<file path="config.mk">
export PLATFORM = ihp-sg13g2
export DESIGN_NAME = fifo_uart_tx_flat
export DESIGN_NICKNAME = d
export VERILOG_FILES = /design/src/rtl/fifo_uart_tx_if.sv /design/src/rtl/fifo_uart_tx.sv /design/src/flat_wrapper.sv
export SDC_FILE = /design/constraint.sdc
export NUM_CORES = 1
export LEC_CHECK = 0
export ABC_AREA = 0
export BUFFER_PORTS_ARGS = -buffer_cell sg13g2_buf_2
export CAP_MARGIN = 5
export CORE_MARGIN = 17
export CORE_UTILIZATION = 40
export CTS_BUF_LIST = sg13g2_buf_4 sg13g2_buf_8
export DETAILED_ROUTE_END_ITERATION = 10
export SETUP_SLACK_MARGIN = 0.4
export SYNTH_ARGS = -nofsm -noshare
export SYNTH_HDL_FRONTEND = slang
export SYNTH_SLANG_ARGS = --single-unit
</file>
<file path="constraint.sdc">
create_clock -name clk -period 1.8 [get_ports clk]
set_input_delay 0.18 -clock clk [delete_from_list [all_inputs] [get_ports clk]]
set_output_delay 0.18 -clock clk [all_outputs]
set_load 0.005 [all_outputs]
</file>
<file path="src/rtl/fifo_uart_tx_if.sv">
// fifo_uart_tx_if: read-port bundle between the byte FIFO and its UART transmitter.
interface fifo_uart_tx_if #(parameter int DATA_WIDTH = 8);
  logic                  fifoEmpty;
  logic [DATA_WIDTH-1:0] fifoData;
  logic                  fifoReadEn;
  modport master (input fifoEmpty, input fifoData, output fifoReadEn);
  modport slave (output fifoEmpty, output fifoData, input fifoReadEn);
endinterface

</file>
<file path="src/rtl/fifo_uart_tx.sv">
// fifo_uart_tx: drains the byte FIFO and sends each byte as an 8N1 frame on tx.
module fifo_uart_tx #(
  parameter int CLKS_PER_BIT = 16,
  parameter int DATA_WIDTH = 8
) (
  input  logic           clk,
  input  logic           reset,
  input  logic           txEnable,
  fifo_uart_tx_if.master fifo,
  output logic           tx,
  output logic           busy,
  output logic           byteDone
);
  localparam int CW = $clog2(CLKS_PER_BIT);
  localparam int BW = DATA_WIDTH > 1 ? $clog2(DATA_WIDTH) : 1;
  localparam logic [CW-1:0] LAST_CLK = CW'(CLKS_PER_BIT - 1);
  localparam logic [BW-1:0] LAST_BIT = BW'(DATA_WIDTH - 1);
  typedef enum logic [2:0] {IDLE, POP, LATCH, START, DATA, STOP} state_t;
  state_t state_q, state_d;
  logic [CW-1:0] cnt_q, cnt_d;
  logic [BW-1:0] bit_q, bit_d;
  logic [DATA_WIDTH-1:0] shift_q, shift_d;
  logic tx_q, tx_d, rd_q, rd_d;
  logic bit_end, go;
  always_comb begin
    bit_end = cnt_q == LAST_CLK;
    go = txEnable && !fifo.fifoEmpty;
    state_d = state_q;
    bit_d = bit_q;
    shift_d = shift_q;
    case (state_q)
      IDLE: state_d = go ? POP : IDLE;
      POP: state_d = LATCH;
      LATCH: begin
        state_d = START;
        shift_d = fifo.fifoData;
      end
      START: state_d = bit_end ? DATA : START;
      DATA: if (bit_end) begin
        bit_d = bit_q == LAST_BIT ? '0 : bit_q + 1'b1;
        state_d = bit_q == LAST_BIT ? STOP : DATA;
      end
      STOP: state_d = bit_end ? (go ? POP : IDLE) : STOP;
      default: state_d = IDLE;
    endcase
    // Counter runs only in the timed states and restarts at every bit boundary and state entry
    cnt_d = (state_q inside {START, DATA, STOP}) && !bit_end ? cnt_q + 1'b1 : '0;
    tx_d = state_d == START ? 1'b0 : state_d == DATA ? shift_d[bit_d] : 1'b1;
    rd_d = state_d == POP;
  end
  always_ff @(posedge clk or posedge reset) begin
    if (reset) begin
      state_q <= IDLE;
      cnt_q <= '0;
      bit_q <= '0;
      shift_q <= '0;
      tx_q <= 1'b1;
      rd_q <= 1'b0;
    end else begin
      state_q <= state_d;
      cnt_q <= cnt_d;
      bit_q <= bit_d;
      shift_q <= shift_d;
      tx_q <= tx_d;
      rd_q <= rd_d;
    end
  end
  assign tx = tx_q;
  assign fifo.fifoReadEn = rd_q;
  assign busy = state_q != IDLE;
  assign byteDone = state_q == STOP && bit_end;
endmodule

</file>
<file path="src/flat_wrapper.sv">
// flat-port wrapper written by rule: the top's interface ports become plain ports
module fifo_uart_tx_flat 
#(
  parameter int CLKS_PER_BIT = 16,
  parameter int DATA_WIDTH = 8
)
  (clk, reset, txEnable, tx, busy, byteDone, fifo_fifoEmpty, fifo_fifoData, fifo_fifoReadEn);
  fifo_uart_tx_if #(.DATA_WIDTH(DATA_WIDTH)) fifo_i ();
  input  logic clk;
  input  logic reset;
  input  logic txEnable;
  output logic tx;
  output logic busy;
  output logic byteDone;
  input wire logic [$bits(fifo_i.fifoEmpty)-1:0] fifo_fifoEmpty;
  input wire logic [$bits(fifo_i.fifoData)-1:0] fifo_fifoData;
  output wire logic [$bits(fifo_i.fifoReadEn)-1:0] fifo_fifoReadEn;
  assign fifo_i.fifoEmpty = fifo_fifoEmpty;
  assign fifo_i.fifoData = fifo_fifoData;
  assign fifo_fifoReadEn = fifo_i.fifoReadEn;
  fifo_uart_tx #(.CLKS_PER_BIT(CLKS_PER_BIT), .DATA_WIDTH(DATA_WIDTH)) u_core (.clk(clk), .reset(reset), .txEnable(txEnable), .fifo(fifo_i), .tx(tx), .busy(busy), .byteDone(byteDone));
endmodule
</file>
Word level (Yosys, flattened, before mapping):

Index checks and enable logic that the tools add are counted.
Widths: inputs -> output; s select.

* bits in registers: 20
* bits of input ports: 12
* output and inout port bits: 4
* logic and storage cells: 42

* add/subtract/negate cells: 2
* $lt $le $gt $ge: 1
* equal/unequal tests: 10
* mux-type cells: 15
* reduce and logical (&&, ||, !) cells: 8

Operator list (count)
* $mux 3: 6
* $pmux 3 s6: 1
* $eq 3x3->1 const B: 4
* $eq 3x2->1 const B: 3
* $mux 8: 1
* $eq 3x1->1 const B: 2
* $reduce_bool 3->1: 2
* $mux 1: 5
* $add 4x1->4 const B: 1
* $eq 4x4->1 const B: 1
* $lt 3x4->1 const B: 1
* $mux 4: 1
* $add 3x1->3 const B: 1
* $bmux 1 s3: 1
* $logic_and 1x1->1: 3
* $logic_not 3->1: 1
* $logic_not 1->1: 2

Depth between registers and ports, before layout:

Gate-level depths: netlist of run 1.

* word-level depth: 8
* mapped depth: 8
* mapped depth without buffers: 7

Worst setup path before layout of run 1:

Ideal clock, no wire load.

* path type: reg-to-reg
* start: register u_core.cnt_q[0]
* end: register u_core.tx_q, in the netlist u_core.tx
* library setup time: 0.129 ns
* arrival time: 1.222 ns
* required time: 1.671 ns
* slack: 0.449 ns
* cell stages (with the launch flop): 8
* path buffers: 0
* clock period less this slack: 1.351 ns
* cells stage by stage: dfrbpq_1 and4_2 and3_1 xnor2_1 mux2_1 a22oi_1 nand4_1 o21ai_1

* word-level cells in the longest chain between the ends: 7

RTL lines
* start, declared: RTL line fifo_uart_tx.sv:20 `logic [CW-1:0] cnt_q, cnt_d;`
* start signal, assigned: RTL line fifo_uart_tx.sv:61 `cnt_q <= cnt_d;`
* $eq 4x4->1 *: RTL line fifo_uart_tx.sv:26 `bit_end = cnt_q == LAST_CLK;`
* $mux 3: RTL line fifo_uart_tx.sv:39 `DATA: if (bit_end) begin`
* $mux 3: RTL line fifo_uart_tx.sv:31 `case (state_q)`
* $bmux 1 s3: RTL line fifo_uart_tx.sv:48 `tx_d = state_d == START ? 1'b0 : state_d == DATA ? shift_d[bit_d] : 1'b1;`
* $mux 1 (not written as such): RTL line fifo_uart_tx.sv:48
* $mux 1: RTL line fifo_uart_tx.sv:48
* $mux 1 *: RTL line fifo_uart_tx.sv:48
* end signal, assigned: RTL line fifo_uart_tx.sv:64 `tx_q <= tx_d;`
* end, declared: RTL line fifo_uart_tx.sv:23 `logic tx_q, tx_d, rd_q, rd_d;`

Mark *: on every way between the ends. The rest lies on a longest branch, timed or not. The select of a mux whose other input is x is not followed.

Final worst setup path of run 1:

* start: register u_core.cnt_q[3]
* end: register u_core.tx_q, in the netlist u_core.tx

Same word-level chain as after synthesis.

==> out/metrics.csv, run 1 <==
metric;value;unit
status;finished, final reports clean;
Top Layer Used;Metal4;
Initial Util;0.429;
max-cap violations;0;
Metal3 WL post-DR;1.18;mm
Antenna Cells;0;
area of the mapped netlist;0.00187;mm²
Syn Inst Count;100;
sw frac;0.132;
commonest cells in the netlist;dfrbpq_1 (20), nor2_1 (9), nand2_1 (8), mux2_1 (7), o21ai_1 (6);
initial DRC count;54;
Worst Tran Pin Value;0.231;ns
buffer depth of the longest clock path;2;
Die H;102;µm
vias per inst;5.86;
VDD IR max;3.71;mV
final worst slack;0.477;ns
cts bufs inserted;5;
fraction of layout instances using a drive strength above 1;0.288;
clock slew at reported path FFs;0.04;ns
CTS H-tree depth;2;
Synth Register Bits;20;
final setup vio count;0;
CP Launch Type;flip-flop;
vias in the first global route;754;
CP endpoint kind;flip-flop;
crit path max fanout;3;
PD cells;382;mW/mm²
initial antenna violation count;0;
Hold Buf Count CTS;0;
Buffers on Ports;15;
grt total ovfl;0;
Slew HR;0.908;
Synth area leader;dfrbpq_1;
CORE AREA;0.00435;mm²
CTS tree;done;
Register Area;991;µm²
Internal;711;µW
Metal2 wire length;1.68;mm
syn_nets;112;
drt wl/cell;22.2;µm
Synth area leaders;dfrbpq_1 (53%), mux2_1 (6.8%), mux2_2 (5.4%);
DR WL Metal4;72;µm
first-pass GRT wire length;4.56;mm
Critical Path RT;1.86;ns
post-route ant nets;0;
cells on worst reg2reg path;8;
Yosys top cell area share;0.525;
r2r endpoint;u_core.tx;
crit path launch;u_core.cnt_q[3];
worst min path class;primary input to flip-flop;
row count;17;
CP endpoint;u_core.tx;
count leader, synth;dfrbpq_1;
die area;0.0105;mm²
Gate power share;0.036;
NetSw;108;µW
Die Width;102;µm
fillcell total;260;
yosys warns;1;
pins over their fanout limit;0;
Fmax;0.756;GHz
placed cells;114;
Placer Congestion;0.471;
Clk Latency, worst-skew pair;0.19;ns
clk root buf;buf_4;
sequential share of power;0.725;
leakage power;0.149;µW
R2R Setup Slk;0.48;ns
Setup Skew;0.00340;ns
post-route insts no fill;132;
RSZ-0062 raised after global routing;false;
post-synthesis sequential area ratio;0.525;
most used flip-flop cell after synthesis;dfrbpq_1;
HPWL Detailed;2.09;mm
crit path DAT;1.38;ns
Mapped Avg Cell Area;18.7;µm²
final hold violations;0;
crit path kind;flip-flop to flip-flop;
final period demand of the worst path;1.32;ns
Area Growth Syn to Fin;15.1;%
# Taps;0;
DRT Pass-1 Iters;4;
area of the multi-input gates;806;µm²
final WL;2.93;mm
routed vias;774;
final period utilization;0.735;
library cells used by synthesis;25;
max-slew violations;0;
Setup TNS;0;ns
clock share of power;0.239;
IO Pins;16;
GRT Util Overall;0.0412;
nets;146;
pre-CTS setup slack;0.258;ns
Critical R2R Launch;u_core.cnt_q[3];
Sink Count;20;
largest net degree at the start of global routing;9;
Residual DRC;0;
-- per-stage QoR --
stage	area [µm²]	util	total power [µW]	hold slack, ns
after floorplan	1870	-	611	0.281
after global placement	1960	0.451	624	0.307
after global routing	2150	0.494	846	0.192
after CTS	2080	0.479	824	0.192
after detailed placement	1960	0.451	625	0.307
final	2150	0.494	819	0.201
-- layout make-up --
type,count,share of cell area
Sequential cell,20,0.462
Multi-Input combinational cell,72,0.375
Timing Repair Buffer,30,0.116
Clock buffer,5,0.0338
Inverter,5,0.0135
-- registers in the layout (all words and copies together) (netlist names) --
signal,cells
u_core.bit_q,3
u_core.cnt_q,4
u_core.fifo.fifoReadEn,1
u_core.shift_q,8
u_core.state_q,3
u_core.tx,1
-- kinds of logic after synthesis --
logic type | Yosys count | synth area share
AO/OA/AOI/OAI | 13 | 0.0661
XOR/XNOR | 6 | 0.0467
buffers and inverters | 8 | 0.0438
flip-flops | 20 | 0.525
multiplexers | 12 | 0.122
AND/OR/NAND/NOR | 41 | 0.197
-- worst min-delay path by stage --
stage / from / to / slack (ns) / cells past startpoint
after floorplan: u_core.cnt_q[0] / u_core.cnt_q[0] / 0.28 / 1
after global placement: u_core.cnt_q[0] / u_core.cnt_q[0] / 0.31 / 1
after detailed placement: u_core.cnt_q[0] / u_core.cnt_q[0] / 0.31 / 1
after CTS: fifo_fifoData[3] / u_core.shift_q[3] / 0.19 / 2
after global routing: fifo_fifoData[3] / u_core.shift_q[3] / 0.19 / 2
final: fifo_fifoData[6] / u_core.shift_q[6] / 0.20 / 2
-- metal layers --
layer   GRT usage  vias to the layer above
Metal4          0                        0
Metal5          0                        -
Metal2      0.112                      336
Metal3     0.0600                       17
Metal1          -                      421
-- worst max-delay path, stage by stage (launching register included) --
cell,delay (ns)
dfrbpq_2,0.19
and4_2,0.19
and3_1,0.13
xnor2_1,0.10
buf_2,0.12
mux2_2,0.18
o21ai_1,0.05
nand4_1,0.13
o21ai_1,0.11
-- what timing repair did --
item,CTS,global route
gates resized for setup,2,6
endpoints found under the setup margin,1,2
hold endpoints to repair,0,0
setup buffers,6,7
pin swaps,3,5
gates cloned,0,0
-- power by group through the flow --
stage                     Clock (µW)  Combinational (µW)  Sequential, µW
after floorplan                    0                16.7             594
after global placement             0                29.2             595
after detailed placement           0                29.8             595
after CTS                        203                29.9             591
after global routing             218                33.0             594
final                            195                29.6             594
-- cell usage in the layout, fill, tap and decap left out, types with 3 or more instances in the layout --
cell type and n:
mux2_2 5, nand3_1 4, dfrbpq_1 14, o21ai_1 6, nand2b_1 5, nor3_1 3, nand2_1 8, dfrbpq_2 6
mux2_1 7, buf_2 17, buf_4 5, buf_1 13, inv_1 4, nor2_1 9, a22oi_1 3, xnor2_1 4
a21oi_1 4
Power figures use the tool's default switching activity.
==> run 2: changes to the inputs <==
clock period = 1.2 ns   (was 1.8 ns; I/O delays follow)
==> run 2 against run 1 <==
  * The run now ends with setup timing unresolved
  * Core utilization increased by 6.8 points
  * Fmax fell by 2.4%
  * Clock-buffer cell count unchanged
  * Clock power is 60% higher
  * Worst hold slack got worse by 0.059 ns
  * Sequential power grew 50%
  * Non-clock buffer count up 16
  * Combinational power increased by 56%
  * Via count increased by 13%
  * Largest cell class unchanged
  * Largest power group unchanged
==> out/metrics.csv, run 2 (same netlist as run 1, synthesis figures left out) <==
metric;value;unit
status;complete, but fails checks;
failing checks;setup timing;
Final Util;0.562;
vias per inst;5.78;
Initial Util;0.429;
Worst path max stage delay;0.19;ns
grt total ovfl;0;
worst min path class;primary input to flip-flop;
Metal2 wire length;1.78;mm
Slew HR;0.909;
row count;17;
Register Area;989;µm²
pre-CTS setup slack;-0.221;ns
max-cap violations;0;
PD cells;511;mW/mm²
area of the multi-input gates;831;µm²
first-pass GRT wire length;4.98;mm
IO Pins;16;
Placer Congestion;0.451;
crit path max fanout;2;
final worst slack;-0.155;ns
Die Width;102;µm
most frequent cells in the layout;buf_1 (20), buf_2 (19), dfrbpq_1 (15);
Finished Cell Area;0.00244;mm²
CORE AREA;0.00435;mm²
max-slew violations;0;
Die H;102;µm
most common cell after layout, fill and taps aside;buf_1;
DR WL Metal4;105;µm
leakage power;0.138;µW
crit path kind;flip-flop to flip-flop;
Critical Path RT;1.26;ns
Setup Skew;0.00710;ns
worst path bufs/invs;1;
Metal3 WL post-DR;1.22;mm
clock slew at reported path FFs;0.04;ns
CTS tree;done;
initial antenna violation count;0;
register name with the most flops;u_core.shift_q;
VDD IR max;14.1;mV
# Taps;0;
cts bufs inserted;5;
post-route insts no fill;151;
number of flip-flops in the largest register;8;
final WL;3.11;mm
WHS Path Cells;2;
fraction of layout instances using a drive strength above 1;0.351;
Area Growth Syn to Fin;30.9;%
fillcell total;237;
Antenna Cells;0;
initial DRC count;81;
die area;0.0105;mm²
final hold violations;0;
HPWL Detailed;2.29;mm
routed vias;873;
Clk Latency, worst-skew pair;0.19;ns
biggest regs;u_core.shift_q: 8 flops, u_core.cnt_q: 4 flops;
Sink Count;20;
Critical Path Stages;8;
CP endpoint kind;flip-flop;
clk root buf;buf_4;
Residual DRC;0;
largest net degree at the start of global routing;9;
final period demand of the worst path;1.36;ns
nets;162;
CP Launch Type;flip-flop;
Hold Buf Count CTS;0;
drt wl/cell;20.6;µm
Worst Tran Pin Value;0.228;ns
final setup vio count;4;
pins over their fanout limit;0;
Fmax;0.738;GHz
crit-path cells;and4_2 > and3_1 > xnor2_1 > buf_1 > mux2_1 > a22oi_1 > nand4_1 > o21ai_1;
final period utilization;1.13;
placed cells;131;
RSZ-0062 raised after global routing;true;
post-place instance area;0.00211;mm²
cells on worst reg2reg path;8;
crit path DAT;1.42;ns
Buffers on Ports;15;
vias in the first global route;859;
critical path's slowest cell;and4_2;
CTS H-tree depth;2;
buffer depth of the longest clock path;2;
Top Family by Delay on Critical Path;simple AND/OR/NAND/NOR gates;
post-route ant nets;0;
GRT Util Overall;0.0447;
DRT Pass-1 Iters;4;
-- run 2: changes by cell type in the layout (fill, tap and decap cells not counted), moves of 2 or more --
cell and delta:
buf_1 +7, inv_1 +3, nor2_1 -4, nor2_2 +4
buf_2 +2, buf_8 +6
-- run 2: power breakdown --
group | switching [µW] | internal [µW]
Clock | 151 | 161
Combinational | 20.6 | 25.5
Sequential | 2.35 | 887
Total | 174 | 1070
-- run 2: metrics by stage --
| step | total power [µW] | hold slack [ns] | setup TNS (ns) |
|---|---|---|---|
| detailed placement | 944 | 0.312 | -0.231 |
| finish | 1250 | 0.142 | -0.280 |
| floorplan | 922 | 0.259 | -0.113 |
| global placement | 943 | 0.318 | -0.129 |
| CTS | 1260 | 0.133 | -0.118 |
| global route | 1290 | 0.127 | -0.561 |
-- run 2: layout make-up --
cell class              instances  area share
clock buffers                   5      0.0297
clock inverters                 3     0.00669
inverters                       5      0.0119
multi-input cells              72       0.340
flip-flops and latches         20       0.405
repair buffers                 46       0.207
-- run 2: path summary, 6_finish.rpt --
path	start	to	slack, ns
worst min-delay path	fifo_fifoData[1]	u_core.shift_q[1]	0.14
worst max register to register	u_core.cnt_q[3]	u_core.tx	-0.16
max in group asynchronous	reset	u_core.cnt_q[3]	0.67
worst min register to register	u_core.shift_q[6]	u_core.shift_q[6]	0.33
worst max-delay path	u_core.cnt_q[3]	u_core.tx	-0.16
min in group asynchronous	reset	u_core.bit_q[1]	0.23
-- run 2: what timing repair did --
item / CTS / global route
endpoints found under the setup margin: 18 / 22
resized for setup: 14 / 10
pin swaps: 7 / 5
gates cloned: 0 / 0
setup buffers: 7 / 5
-- run 2: layer usage --
layer | part of all wire | vias up | global-route usage
Metal3 | 0.39 | 23 | 0.0637
Metal2 | 0.57 | 394 | 0.123
Metal5 | 0 | - | 0
Metal1 | - | 456 | -
Metal4 | 0.034 | 0 | 0
==> run 3: changes to the inputs <==
CELL_PAD_IN_SITES_DETAIL_PLACEMENT = 1   (was default)
CELL_PAD_IN_SITES_GLOBAL_PLACEMENT = 2   (was default)
CTS_CLUSTER_DIAMETER = 120   (was default)
PLACE_DENSITY_LB_ADDON = 0.1   (was default)
clock period = 1.5 ns   (was 1.2 ns; I/O delays follow)
==> run 3 against run 2 <==
  * Clock-buffer cell count unchanged
  * Flip-flop and latch count did not move
  * Worst hold slack better by 0.029 ns
  * Highest routed layer is now Metal5
  * Sequential share of layout area increased by 3.4 points
  * The flow now finishes without violations
  * Routed wire length rose by 14%
  * Non-clock buffer count fell by 5
  * Critical path type unchanged
  * Largest power group unchanged
==> out/metrics.csv, run 3 (same netlist as run 1, synthesis figures left out) <==
metric;value;unit
clock share of power;0.249;
status;finished, final reports clean;
most frequent cells in the layout;buf_1 (21), buf_2 (20), dfrbpq_1 (14);
routed vias;848;
CORE AREA;0.00435;mm²
Die H;102;µm
Residual DRC;0;
vias in the first global route;902;
crit path DAT;1.40;ns
sequential share of power;0.714;
initial antenna violation count;0;
PD cells;441;mW/mm²
largest net degree at the start of global routing;9;
R2R Setup Slk;0.15;ns
Area Growth Syn to Fin;21.1;%
worst min path class;primary input to flip-flop;
number of flip-flops in the largest register;8;
RSZ-0062 raised after global routing;true;
Setup Skew;0.00278;ns
DRT Pass-1 Iters;4;
CP endpoint kind;flip-flop;
most common cell after layout, fill and taps aside;buf_1;
HPWL Detailed;2.37;mm
drt wl/cell;24.4;µm
Metal2 wire length;2.11;mm
CP Launch Type;flip-flop;
vias per inst;5.85;
IO Pins;16;
Antenna Cells;0;
Sink Count;20;
CTS H-tree depth;2;
Die Width;102;µm
Internal;856;µW
Fmax;0.743;GHz
crit-path cells;and4_2 > and3_1 > xnor2_1 > buf_2 > mux2_1 > a22oi_1 > nand4_1 > o21ai_1;
register name with the most flops;u_core.shift_q;
crit path kind;flip-flop to flip-flop;
Power, Total;997;µW
Slew HR;0.909;
VDD IR max;2.00;mV
biggest regs;u_core.shift_q: 8 flops, u_core.cnt_q: 4 flops;
Metal3 WL post-DR;1.33;mm
Worst path max stage delay;0.19;ns
Clk Latency, worst-skew pair;0.19;ns
final period demand of the worst path;1.35;ns
Worst Tran Pin Value;0.227;ns
final WL;3.55;mm
sw frac;0.141;
NetSw;140;µW
first-pass GRT wire length;5.52;mm
Hold Buf Count CTS;0;
crit path max fanout;2;
max-slew violations;0;
final period utilization;0.897;
Placer Congestion;0.455;
die area;0.0105;mm²
leakage power;0.128;µW
final hold violations;0;
clock slew at reported path FFs;0.04;ns
initial DRC count;44;
GRT Util Overall;0.0492;
cts bufs inserted;5;
row count;17;
clk root buf;buf_4;
buffer depth of the longest clock path;2;
Setup TNS;0;ns
Critical Path RT;1.55;ns
critical path's slowest cell;dfrbpq_1;
CTS tree;done;
Buffers on Ports;15;
DR WL Metal4;107;µm
final setup vio count;0;
max-cap violations;0;
Initial Util;0.429;
Gate power share;0.037;
Final Util;0.519;
grt total ovfl;0;
pins over their fanout limit;0;
nets;157;
fraction of layout instances using a drive strength above 1;0.310;
post-route ant nets;0;
# Taps;0;
run 3: worst paths after layout:
kind,start,end,depth (start not counted)
max in group asynchronous,reset,u_core.shift_q[7],3
hold / removal,fifo_fifoData[6],u_core.shift_q[6],2
setup reg to reg,u_core.cnt_q[3],u_core.tx,8
setup / recovery,u_core.cnt_q[3],u_core.tx,8
min in group asynchronous,reset,u_core.bit_q[0],2
hold reg to reg,u_core.shift_q[6],u_core.shift_q[6],1
run 3: cell type report:
cell class / instances / area, µm²
clock inverters: 2 / 10.9
inverters: 5 / 29.0
fillers: 306 / 2090
multi-input cells: 72 / 822
repair buffers: 41 / 334
flip-flops and latches: 20 / 991
clock buffers: 5 / 72.6
run 3: per-stage QoR:
stage	setup WS, ns	instances	hold slack (ns)	area [µm²]
after detailed placement	0.0512	117	0.281	1990
final	0.154	145	0.170	2260
after global placement	0.110	117	0.270	1990
after CTS	0.185	142	0.162	2220
after floorplan	0.186	100	0.259	1870
after global routing	0.0711	145	0.153	2260
run 3: repair_timing:
item                                    in CTS  in global routing
resized for setup                            4                  7
endpoints found under the setup margin       4                  4
pin swaps                                    6                  0
setup buffers                               18                  3
run 3: metal layers:
metal   global-route usage  part of all wire
Metal5                   0            0.0020
Metal4                   0             0.030
Metal3              0.0651              0.37
Metal2               0.143              0.59
run 3: power by group through the flow:
stage	Clock [µW]	Combinational (µW)	Sequential (µW)
detailed placement	0	36.9	718
finish	248	36.6	711
floorplan	0	20.1	717
CTS	256	37.1	711
global placement	0	36.0	718
global route	281	39.8	711
run 3: critical path, delay by kind of cell (launching register included):
kind | cells | cell delay [ns]
XOR/XNOR | 1 | 0.11
AO/OA/AOI/OAI | 2 | 0.19
buffers and inverters | 1 | 0.11
AND/OR/NAND/NOR | 3 | 0.45
flip-flops | 1 | 0.19
multiplexers | 1 | 0.16
